**config.mk**
```make
export PLATFORM = asap7
export DESIGN_NAME = weight_loader
export DESIGN_NICKNAME = d
export VERILOG_FILES = /design/src/rtl/weight_loader.sv
export SDC_FILE = /design/constraint.sdc
export NUM_CORES = 1
export LEC_CHECK = 0
export ABC_CLOCK_PERIOD_IN_PS = 310
export BUFFER_PORTS_ARGS = -buffer_cell BUFx2_ASAP7_75t_R
export CAP_MARGIN = 15
export CORE_ASPECT_RATIO = 0.6
export CORE_UTILIZATION = 54
export CORNER = TC
export DETAILED_ROUTE_END_ITERATION = 12
export PLACE_DENSITY = 0.83
export SYNTH_ARGS = -nofsm -noshare
export SYNTH_HDL_FRONTEND = slang
export SYNTH_SLANG_ARGS = --single-unit
```
**constraint.sdc**
```tcl
# times in ps, capacitances in fF
create_clock -name clk -period 310 [get_ports clk]
set_input_delay 62 -clock clk [delete_from_list [all_inputs] [get_ports clk]]
set_output_delay 62 -clock clk [all_outputs]
set_load 2 [all_outputs]
```
**src/rtl/weight_loader.sv**
```systemverilog
// weight_loader: packs column-major weight words into NROW-wide columns and writes one RAM column per NROW words.
// Ports:
//   clk, reset (async, active-low)
//   start                 request a full NCOL-column load (ignored unless idle)
//   in_data/in_valid      word stream, consumed when in_ready is high
//   in_ready              high only while collecting a column
//   wr_en/wr_addr/wr_data one-cycle column write to the weight RAM
//   busy                  high from start acceptance until back in idle
//   done                  one-cycle pulse after the last column write
module weight_loader #(
  parameter int NROW          = 16,
  parameter int NCOL          = 16,
  parameter int BITWIDTH      = 18,
  parameter int ADDR_BITWIDTH = 4,
  parameter int ROW_BITWIDTH  = 4
) (
  input  logic                       clk,
  input  logic                       reset,
  input  logic                       start,
  input  logic [BITWIDTH-1:0]        in_data,
  input  logic                       in_valid,
  output logic                       in_ready,
  output logic                       wr_en,
  output logic [ADDR_BITWIDTH-1:0]   wr_addr,
  output logic [NROW*BITWIDTH-1:0]   wr_data,
  output logic                       busy,
  output logic                       done
);
  typedef enum logic [1:0] {IDLE, LOAD, WRITE, DONE} state_t;
  state_t state, state_nx;
  logic [ROW_BITWIDTH-1:0]  row;
  logic [ADDR_BITWIDTH-1:0] col;
  logic [NROW*BITWIDTH-1:0] pack, pack_nx;
  logic take, last_row, last_col;
  assign take     = (state == LOAD) && in_valid;
  assign last_row = row == ROW_BITWIDTH'(NROW - 1);
  assign last_col = col == ADDR_BITWIDTH'(NCOL - 1);
  always_comb begin
    pack_nx = pack;
    pack_nx[row*BITWIDTH +: BITWIDTH] = in_data;
  end
  always_comb begin
    state_nx = state;
    unique case (state)
      IDLE:    state_nx = start ? LOAD : IDLE;
      LOAD:    state_nx = (take && last_row) ? WRITE : LOAD;
      WRITE:   state_nx = last_col ? DONE : LOAD;
      default: state_nx = IDLE;
    endcase
  end
  // wr_data is its own register, loaded together with the final word of a
  // column, so it stays stable while the next column is being packed.
  always_ff @(posedge clk or negedge reset) begin
    if (!reset) begin
      state   <= IDLE;
      row     <= '0;
      col     <= '0;
      pack    <= '0;
      wr_data <= '0;
    end else begin
      state <= state_nx;
      if (state == IDLE && start) begin
        row <= '0;
        col <= '0;
      end
      if (take) begin
        pack <= pack_nx;
        row  <= last_row ? '0 : row + 1'b1;
        if (last_row) wr_data <= pack_nx;
      end
      if (state == WRITE) col <= last_col ? '0 : col + 1'b1;
    end
  end
  assign in_ready = state == LOAD;
  assign wr_en    = state == WRITE;
  assign wr_addr  = col;
  assign busy     = state != IDLE;
  assign done     = state == DONE;
endmodule
```
==> impl_metrics.json, run 1 <==
{
  "synthFlopType": "DFFASRHQNx1",
  "utilization_pct": 70.7,
  "clk_latency_ps": 105,
  "drive_gt1_share_pct": 34.5,
  "r2r-end": "pack[223]$_DFFE_PN0P_",
  "wl_m2_um": 3520,
  "ys_top_cells_by_area": "DFFASRHQNx1 55%, OA21x2 5.9%, NAND2x1 5.1%",
  "syn_inst": 2561,
  "placed_cells": 3736,
  "boundaryPins": 318,
  "violations": "setup timing",
  "fmax_mhz": 2820,
  "avgSynthCellArea_um2": 0.154,
  "cp.required_ps": 403,
  "num_rows": 77,
  "fin_area_um2": 512,
  "setup_viol_count_final": 527,
  "p_per_area_nw_per_um2": 21700,
  "area_growth_syn_to_layout_pct": 29.6,
  "wl_per_cell_um": 2.94,
  "grt_use_total_pct": 15.0,
  "fin_cells": 3953,
  "cts_buffer_depth": 3,
  "clock-sinks": 568,
  "vdd_ir_drop_max_mv": 10.4,
  "hold_depth": 3,
  "cts-root-buf": "BUFx8",
  "n_fill_cell": 3242,
  "drt_iter0_markers": 1016,
  "slew_headroom_pct": 47.3,
  "diodes": 0,
  "start_util_pct": 54.5,
  "max_slew.worst_pin.slew_ps": 169,
  "m3_wirelength_um": 5230,
  "first_pass_iters": 6,
  "cts_tree": "done",
  "hold_path.class": "primary input to flop",
  "synth_most_common_cell": "DFFASRHQNx1",
  "worst-r2r-setup-slack_ps": -45,
  "drc_errors": 0,
  "place_area_um2": 465,
  "multi_input_area_um2": 157,
  "cts_made_buffers": 27,
  "grt_pass1_vias": 26000,
  "r2r-start": "row[1]$_DFFE_PN0P_",
  "regArea_um2": 215,
  "die-width_um": 36.9,
  "period_share_pct": 114,
  "min_period_ps": 355,
  "gp_congestion": 0.651,
  "slew_violations": 0,
  "grt_max_degree": 75,
  "synth_cell_types": 36,
  "rsz0062_at_grt": "yes",
  "final_hold_viol_count": 0,
  "path_class": "flop to flop",
  "netlist_area_um2": 395,
  "finClkSkew_ps": 11.9,
  "crit_path_end_kind": "flop",
  "fin_hold_ws_ps": 1.85,
  "hold_start": "in_valid",
  "wl_m4_um": 2390,
  "whs_endpoint": "row[1]$_DFFE_PN0P_",
  "critical_path_arrival_ps": 448,
  "nNetsFinal": 3761,
  "viasPerCell": 7.95,
  "postSynth.asyncResetShare_pct": 100,
  "ys_seq_area_share_pct": 54.5,
  "setup.worst_path.start_class": "flop",
  "cp_max_fo": 8,
  "synth_top_area_share_pct": 54.5,
  "drv_cap": 0,
  "globalRouteOverflowTotal": 0,
  "r2r_cells": 9,
  "wl_um": 11600,
  "dieArea_um2": 847,
  "fp.coreArea_um2": 724,
  "fin_ws_ps": -44.9,
  "cts.clk_slew.worst_paths_ps": 19,
  "status": "finished, violations left",
  "grt_pass1_wl_um": 15800,
  "tns_ps": -12435,
  "synth_commonest_cells": "568 x DFFASRHQNx1, 327 x INVx1, 232 x NAND2x1, 228 x OA21x2, 180 x AO21x1",
  "dr_total_vias": 31400,
  "cts_max_level": 1,
  "hpwlAfterDp_um": 7840,
  "die_h_um": 22.9,
  "ys_ff_latch": 568,
  "io_buffers": 317,
  "yosys_warnings": 1,
  "antenna_left": 0,
  "yosysTopAreaCell": "DFFASRHQNx1",
  "p_leak_nw": 458
}
worst max-delay path by stage:
stage                             from                        to  slack, ps  cells after the start
CTS                 row[1]$_DFFE_PN0P_  wr_data[223]$_DFFE_PN0P_        -32                      8
global route        row[1]$_DFFE_PN0P_  wr_data[223]$_DFFE_PN0P_        -47                      8
detailed placement  row[0]$_DFFE_PN0P_  wr_data[223]$_DFFE_PN0P_        -37                      7
finish              row[1]$_DFFE_PN0P_     pack[223]$_DFFE_PN0P_        -45                      9
floorplan           row[0]$_DFFE_PN0P_      pack[19]$_DFFE_PN0P_         -6                      7
global placement    row[0]$_DFFE_PN0P_  wr_data[192]$_DFFE_PN0P_        -33                      7
cells in the final DEF, fill, tap and decap left out, types with 81 or more instances in the layout:
master / synthesis / routed
AO21x1: 180 / 175
TIEHIx1: 1 / 568
OAI21x1: 124 / 124
AOI21x1: 81 / 81
NOR2x1: 141 / 139
INVx1: 327 / 324
BUFx3: 40 / 217
OA21x2: 228 / 228
BUFx6f: 3 / 141
BUFx2: 141 / 334
NAND2x1: 232 / 194
DFFASRHQNx1: 568 / 568
AND3x1: 115 / 92
power by group:
| part | switching (W) | internal, W | total (W) |
|---|---|---|---|
| registers | 0.000693 | 0.00345 | 0.00414 |
| logic | 0.00286 | 0.00266 | 0.00552 |
| clock network | 0.000759 | 0.000697 | 0.00146 |
| total | 0.00431 | 0.00680 | 0.0111 |
logic make-up (layout without fill, tap and decap cells):
family / after synthesis / in the layout / share of synthesized area, %
other: 1 / 568 / 0.0111
XOR/XNOR: 4 / 6 / 0.162
AO/OA/AOI/OAI: 751 / 753 / 21.5
buffers and inverters: 522 / 1147 / 7.53
flip-flops: 568 / 568 / 54.5
AND/OR/NAND/NOR: 715 / 718 / 16.3
per-layer routing:
metal  global-route usage [%]  part of all wire (%)
M7                          0                     0
M5                       2.59                   3.2
M6                      0.377                  0.79
M3                       27.6                    45
M4                       7.60                    21
M2                       36.8                    30
registers in the layout, summed over array words and instances, names as in the netlist:
| name | cells |
|---|---|
| wr_data | 288 |
| pack | 270 |
| row | 4 |
| wr_addr | 4 |
| state | 2 |
critical path: stages (launching register included):
cell	delay (ps)
DFFASRHQNx1	61
BUFx6f	25
BUFx6f	20
AND2x4	28
BUFx6f	22
XNOR2x1	31
BUFx6f	28
OR4x1	49
AO31x2	41
OA21x2	33
metrics by stage:
step                setup slack [ps]  total power [W]
floorplan                      -5.97          0.00734
global placement               -32.7          0.00899
detailed placement             -36.7          0.00904
CTS                            -32.5           0.0107
global route                   -47.1           0.0114
finish                         -44.9           0.0111
timing repair:
| action | in CTS | in global routing |
|---|---|---|
| endpoints found under the setup margin | 538 | 531 |
| setup buffers | 31 | 69 |
| gates resized for setup | 135 | 237 |
| hold endpoints to repair | 45 | 0 |
| gates cloned | 18 | 38 |
| pin swaps | 97 | 105 |
| hold buffers | 18 | 0 |
layout make-up:
class / instances / share of cell area [%]
tie: 568 / 4.86
inverter: 328 / 2.83
multi-input combinational: 1477 / 30.7
clock inverter: 13 / 0.219
timing repair buffer: 769 / 16.3
clock buffer: 37 / 1.95
sequential: 568 / 42.1
tap: 193 / 1.10
No activity file was read; power rests on OpenSTA's default activity.
==> run 2, diff against run 1 <==
--- a/config.mk
+++ b/config.mk
@@ -8,11 +8,14 @@
 export ABC_CLOCK_PERIOD_IN_PS = 310
 export BUFFER_PORTS_ARGS = -buffer_cell BUFx2_ASAP7_75t_R
 export CAP_MARGIN = 15
+export CELL_PAD_IN_SITES_DETAIL_PLACEMENT = 1
+export CELL_PAD_IN_SITES_GLOBAL_PLACEMENT = 1
 export CORE_ASPECT_RATIO = 0.6
-export CORE_UTILIZATION = 54
+export CORE_UTILIZATION = 44
 export CORNER = TC
+export CTS_CLUSTER_DIAMETER = 5
 export DETAILED_ROUTE_END_ITERATION = 12
-export PLACE_DENSITY = 0.83
+export PLACE_DENSITY = 0.82
 export SYNTH_ARGS = -nofsm -noshare
 export SYNTH_HDL_FRONTEND = slang
 export SYNTH_SLANG_ARGS = --single-unit
==> run 2 against run 1 <==
The run ends with slew limit, setup timing unresolved. Cell count up 1.8%. Highest routed layer is now M7. Clock power is 68% higher. Largest power group unchanged. Critical path type unchanged. Register-to-register slack worse by 8 ps.
==> impl_metrics.json, run 2 (same netlist as run 1, synthesis figures left out) <==
{
  "slew_violations": 59,
  "r2r-end": "wr_data[156]$_DFFE_PN0P_",
  "utilization_pct": 59.5,
  "io_buffers": 317,
  "final_cell_mix": "568 x DFFASRHQNx1, 568 x TIEHIx1, 343 x BUFx2",
  "min_period_ps": 363,
  "p_leak_nw": 476,
  "cts-root-buf": "BUFx8",
  "crit_path_end_kind": "flop",
  "slowest_delay_ps": 68,
  "clkPwrFrac_pct": 19.6,
  "grt_max_degree": 133,
  "cts_buffer_depth": 3,
  "violations": "slew limit, setup timing",
  "final_hold_viol_count": 0,
  "grt_use_total_pct": 14.7,
  "finClkSkew_ps": 15.3,
  "fin_hold_ws_ps": 9.11,
  "netSwitchingFraction_pct": 38.4,
  "hold_depth": 3,
  "fp.coreArea_um2": 886,
  "hold_path.class": "primary input to flop",
  "wl_per_cell_um": 3.32,
  "cts_made_buffers": 57,
  "critical_path_arrival_ps": 440,
  "cts_max_level": 2,
  "viasPerCell": 8.09,
  "antenna_left": 0,
  "r2r_cells": 9,
  "reg_top3": "wr_data x288, pack x270",
  "num_rows": 85,
  "cp_max_fo": 8,
  "die_h_um": 25.2,
  "nNetsFinal": 3792,
  "rsz0062_at_grt": "yes",
  "slew_headroom_pct": -13.8,
  "r2r-start": "row[1]$_DFFE_PN0P_",
  "n_fill_cell": 5897,
  "worst-r2r-setup-slack_ps": -53,
  "boundaryPins": 318,
  "drt_iter0_markers": 1128,
  "start_util_pct": 44.6,
  "drv_cap": 0,
  "drc_errors": 0,
  "crit_top_cell": "BUFx6f",
  "area_growth_syn_to_layout_pct": 33.6,
  "max_slew.worst_pin.slew_ps": 364,
  "status": "finished, violations left",
  "crit_slowest_cell": "DFFASRHQNx1",
  "p_per_area_nw_per_um2": 23700,
  "grt_pass1_wl_um": 18500,
  "period_share_pct": 117,
  "die-width_um": 40.7,
  "dr_total_vias": 32600,
  "gp_congestion": 0.625,
  "fin_ws_ps": -53.0,
  "drive_gt1_share_pct": 35.8,
  "largest_register": "wr_data",
  "globalRouteOverflowTotal": 0,
  "setup_viol_count_final": 550,
  "hpwlAfterDp_um": 8490,
  "fmax_mhz": 2750,
  "p_comb_share_pct": 46.9,
  "dieArea_um2": 1030,
  "cp_cell_sequence": "BUFx3 -> OR2x2 -> OR4x1 -> OR3x2 -> BUFx6f -> BUFx6f -> BUFx12f -> OR3x1 -> OAI21x1",
  "whs_endpoint": "pack[10]$_DFFE_PN0P_",
  "p_int_w": 0.00769,
  "clk_latency_ps": 108,
  "cts_tree": "done",
  "power_frac_seq_pct": 33.5,
  "largest_reg_flops": 288,
  "cts.clk_slew.worst_paths_ps": 14,
  "clock-sinks": 568,
  "cp.required_ps": 387,
  "wl_um": 13400,
  "vdd_ir_drop_max_mv": 10.2,
  "path_class": "flop to flop",
  "first_pass_iters": 4,
  "diodes": 0,
  "setup.worst_path.start_class": "flop",
  "hold_start": "in_data[10]",
  "grt_pass1_vias": 28300,
  "p_switching_w": 0.00480
}
-- run 2: cell count changes in the layout (fill, tap and decap cells not counted), moves of 6 or more --
cell,before,now
BUFx12f,53,62
BUFx16f,32,54
BUFx2,334,343
BUFx3,217,203
BUFx8,6,15
INVx5,1,8
NAND2x1,194,188
-- run 2: worst max path at each step --
stage / startpoint / endpoint / cells after the start
2_1_floorplan: row[0]$_DFFE_PN0P_ / pack[19]$_DFFE_PN0P_ / 7
3_3_place_gp: row[0]$_DFFE_PN0P_ / pack[183]$_DFFE_PN0P_ / 8
3_5_place_dp: row[0]$_DFFE_PN0P_ / wr_data[219]$_DFFE_PN0P_ / 8
4_1_cts: row[1]$_DFFE_PN0P_ / pack[183]$_DFFE_PN0P_ / 8
5_1_grt: row[1]$_DFFE_PN0P_ / wr_data[156]$_DFFE_PN0P_ / 9
6_report: row[1]$_DFFE_PN0P_ / wr_data[156]$_DFFE_PN0P_ / 9
-- run 2: metal layers --
layer	wire (µm)	vias to the layer above	global-route usage (%)
M7	12	-	0.0651
M6	55	6	0.446
M5	423	21	2.76
M4	2240	481	5.74
M3	6290	3316	28.6
M2	4350	18400	35.2
M1	-	10400	-
-- run 2: critical path, delay by kind of cell, from the launching register on --
family          cells  cell delay [ps]
compound gates      1               11
flops               1               68
buf+inv             4               97
simple gates        4              149
-- run 2: through the flow --
| stage | power, W | worst slack [ps] | cell area (µm²) | setup TNS [ps] | instances |
|---|---|---|---|---|---|
| after floorplan | 0.00734 | -5.97 | 421 | -340 | 3128 |
| after global routing | 0.0127 | -55.1 | 527 | -17155 | 4026 |
| after global placement | 0.00909 | -36.8 | 465 | -7927 | 3749 |
| after CTS | 0.0121 | -34.7 | 520 | -6190 | 3993 |
| after detailed placement | 0.00916 | -44.5 | 465 | -10503 | 3749 |
| final | 0.0125 | -53.0 | 527 | -15509 | 4026 |
-- run 2: timing repair --
item / in CTS / in global routing
gates cloned: 37 / 10
pin swaps: 124 / 94
endpoints found under the setup margin: 532 / 557
setup buffers: 81 / 29
endpoints found under the hold margin: 54 / 0
hold buffers: 24 / 0
gates resized for setup: 322 / 82
-- run 2: layout make-up --
cell class	count	area, µm²	share of cell area (%)
repair buffers	770	83.5	15.8
flip-flops and latches	568	215	40.8
multi-input cells	1477	158	29.9
well taps	213	6.21	1.18
clock inverters	28	5.32	1.01
tie cells	568	24.8	4.71
inverters	328	14.5	2.75
clock buffers	74	20.1	3.81
-- run 2: power groups by stage --
stage | registers (W) | logic (W) | clock network (W)
3_3_place_gp | 0.00416 | 0.00493 | 0
5_1_grt | 0.00422 | 0.00599 | 0.00252
2_1_floorplan | 0.00404 | 0.00330 | 0
4_1_cts | 0.00415 | 0.00552 | 0.00244
3_5_place_dp | 0.00417 | 0.00499 | 0
6_report | 0.00418 | 0.00585 | 0.00245
==> run 3, diff against run 2 <==
--- a/config.mk
+++ b/config.mk
@@ -15,6 +15,7 @@
 export CORNER = TC
 export CTS_CLUSTER_DIAMETER = 5
 export DETAILED_ROUTE_END_ITERATION = 12
+export GPL_TIMING_DRIVEN = 0
 export PLACE_DENSITY = 0.82
 export SYNTH_ARGS = -nofsm -noshare
 export SYNTH_HDL_FRONTEND = slang
==> run 3 against run 2 <==
The run ends with setup timing unresolved. Routed wire length fell by 0.97%. Worst hold slack got worse by 4.6 ps. Global-route usage barely moved. Critical path type unchanged.
==> impl_metrics.json, run 3 (same netlist as run 1, synthesis figures left out) <==
{
  "status": "finished, violations left",
  "violations": "setup timing",
  "period_share_pct": 117,
  "clock-sinks": 568,
  "reg_top3": "wr_data x288, pack x270",
  "fp.coreArea_um2": 886,
  "cp.required_ps": 392,
  "num_rows": 85,
  "antenna_left": 0,
  "regArea_um2": 215,
  "cts-root-buf": "BUFx8",
  "viasPerCell": 8.08,
  "dr_total_vias": 31500,
  "wl_um": 13200,
  "grt_use_total_pct": 14.7,
  "total_power_w": 0.0120,
  "critical_path_arrival_ps": 444,
  "rsz0062_at_grt": "yes",
  "slew_violations": 0,
  "cts_buffer_depth": 3,
  "drc_errors": 0,
  "largest_reg_flops": 288,
  "gp_congestion": 0.678,
  "cp_max_fo": 10,
  "diodes": 0,
  "min_period_ps": 362,
  "cts.clk_slew.worst_paths_ps": 13,
  "final_cell_mix": "568 x DFFASRHQNx1, 568 x TIEHIx1, 395 x BUFx2",
  "path_class": "flop to flop",
  "final_hold_viol_count": 0,
  "boundaryPins": 318,
  "first_pass_iters": 4,
  "slew_headroom_pct": 19.5,
  "area_growth_syn_to_layout_pct": 27.7,
  "die-width_um": 40.7,
  "hold_path.class": "primary input to flop",
  "max_slew.worst_pin.slew_ps": 257,
  "fin_ws_ps": -52.1,
  "dieArea_um2": 1030,
  "multi_input_area_um2": 153,
  "nNetsFinal": 3658,
  "globalRouteOverflowTotal": 0,
  "drt_iter0_markers": 878,
  "crit_path_end_kind": "flop",
  "finClkSkew_ps": 13.3,
  "start_util_pct": 44.6,
  "drv_cap": 0,
  "n_fill_cell": 5878,
  "die_h_um": 25.2,
  "grt_pass1_wl_um": 18100,
  "io_buffers": 314,
  "largest_register": "wr_data",
  "vdd_ir_drop_max_mv": 9.78,
  "cts_tree": "done",
  "cts_made_buffers": 55,
  "p_leak_nw": 422,
  "setup_viol_count_final": 528,
  "grt_max_degree": 97,
  "p_per_area_nw_per_um2": 23800,
  "drive_gt1_share_pct": 32.4,
  "clk_latency_ps": 110,
  "tns_ps": -14597,
  "setup.worst_path.start_class": "flop",
  "grt_pass1_vias": 27000,
  "fmax_mhz": 2760,
  "hpwlAfterDp_um": 9430,
  "wl_per_cell_um": 3.40,
  "cts_max_level": 2
}
-- run 3: final cells by class --
type	instances	area share, %
buffer	189	4.82
sequential	568	42.7
clock inverter	32	1.12
tap	213	1.23
inverter	328	2.87
tie	568	4.93
timing repair buffer	453	7.93
clock buffer	72	3.97
multi-input combinational	1473	30.4
-- run 3: final timing paths --
check	end	depth (start not counted)	start	slack, ps
worst max-delay path	wr_data[281]$_DFFE_PN0P_	8	row[1]$_DFFE_PN0P_	-52
worst min-delay path	pack[5]$_DFFE_PN0P_	3	in_data[5]	4
worst max register to register	wr_data[281]$_DFFE_PN0P_	8	row[1]$_DFFE_PN0P_	-52
worst min register to register	pack[265]$_DFFE_PN0P_	1	pack[265]$_DFFE_PN0P_	56
max in group asynchronous	pack[77]$_DFFE_PN0P_	7	reset	4
min in group asynchronous	wr_data[172]$_DFFE_PN0P_	4	reset	11
-- run 3: power breakdown --
part           switching (W)  leakage (nW)  internal [W]
Combinational        0.00297           283       0.00248
Clock                0.00103          36.1       0.00143
Sequential          0.000642           103       0.00346
Total                0.00464           422       0.00737
-- run 3: routing by layer --
layer | routed length (µm) | track usage (%)
M6 | 52 | 0.0724
M4 | 2540 | 8.11
M5 | 404 | 2.58
M3 | 6010 | 27.9
M7 | 1 | 0
M2 | 4230 | 34.3
-- run 3: per-stage QoR --
step                      setup WS (ps)  area [µm²]  utilization, %  hold slack (ps)  cells
after floorplan                   -5.97         421               -             40.8   3128
after global placement             -884         450            50.8             56.1   3655
after detailed placement          -85.5         453            51.1             56.6   3661
after CTS                         -43.5         494            55.7            0.110   3843
after global routing              -53.7         504            56.9             1.43   3896
final                             -52.1         504            56.9             4.49   3896
-- run 3: worst max-delay path, cell delays in order (launching register included) --
cell         delay (ps)
DFFASRHQNx1          63
BUFx6f               27
OR2x6                27
OR4x2                55
OR3x1                43
BUFx5                40
BUFx6f               31
NAND2x1              14
OA21x2               23
-- run 3: timing repair --
action | CTS | global route
endpoints found under the setup margin | 562 | 588
endpoints found under the hold margin | 91 | 1
hold buffers | 26 | 1
setup buffers | 47 | 42
gates cloned | 8 | 12
pin swaps | 40 | 32
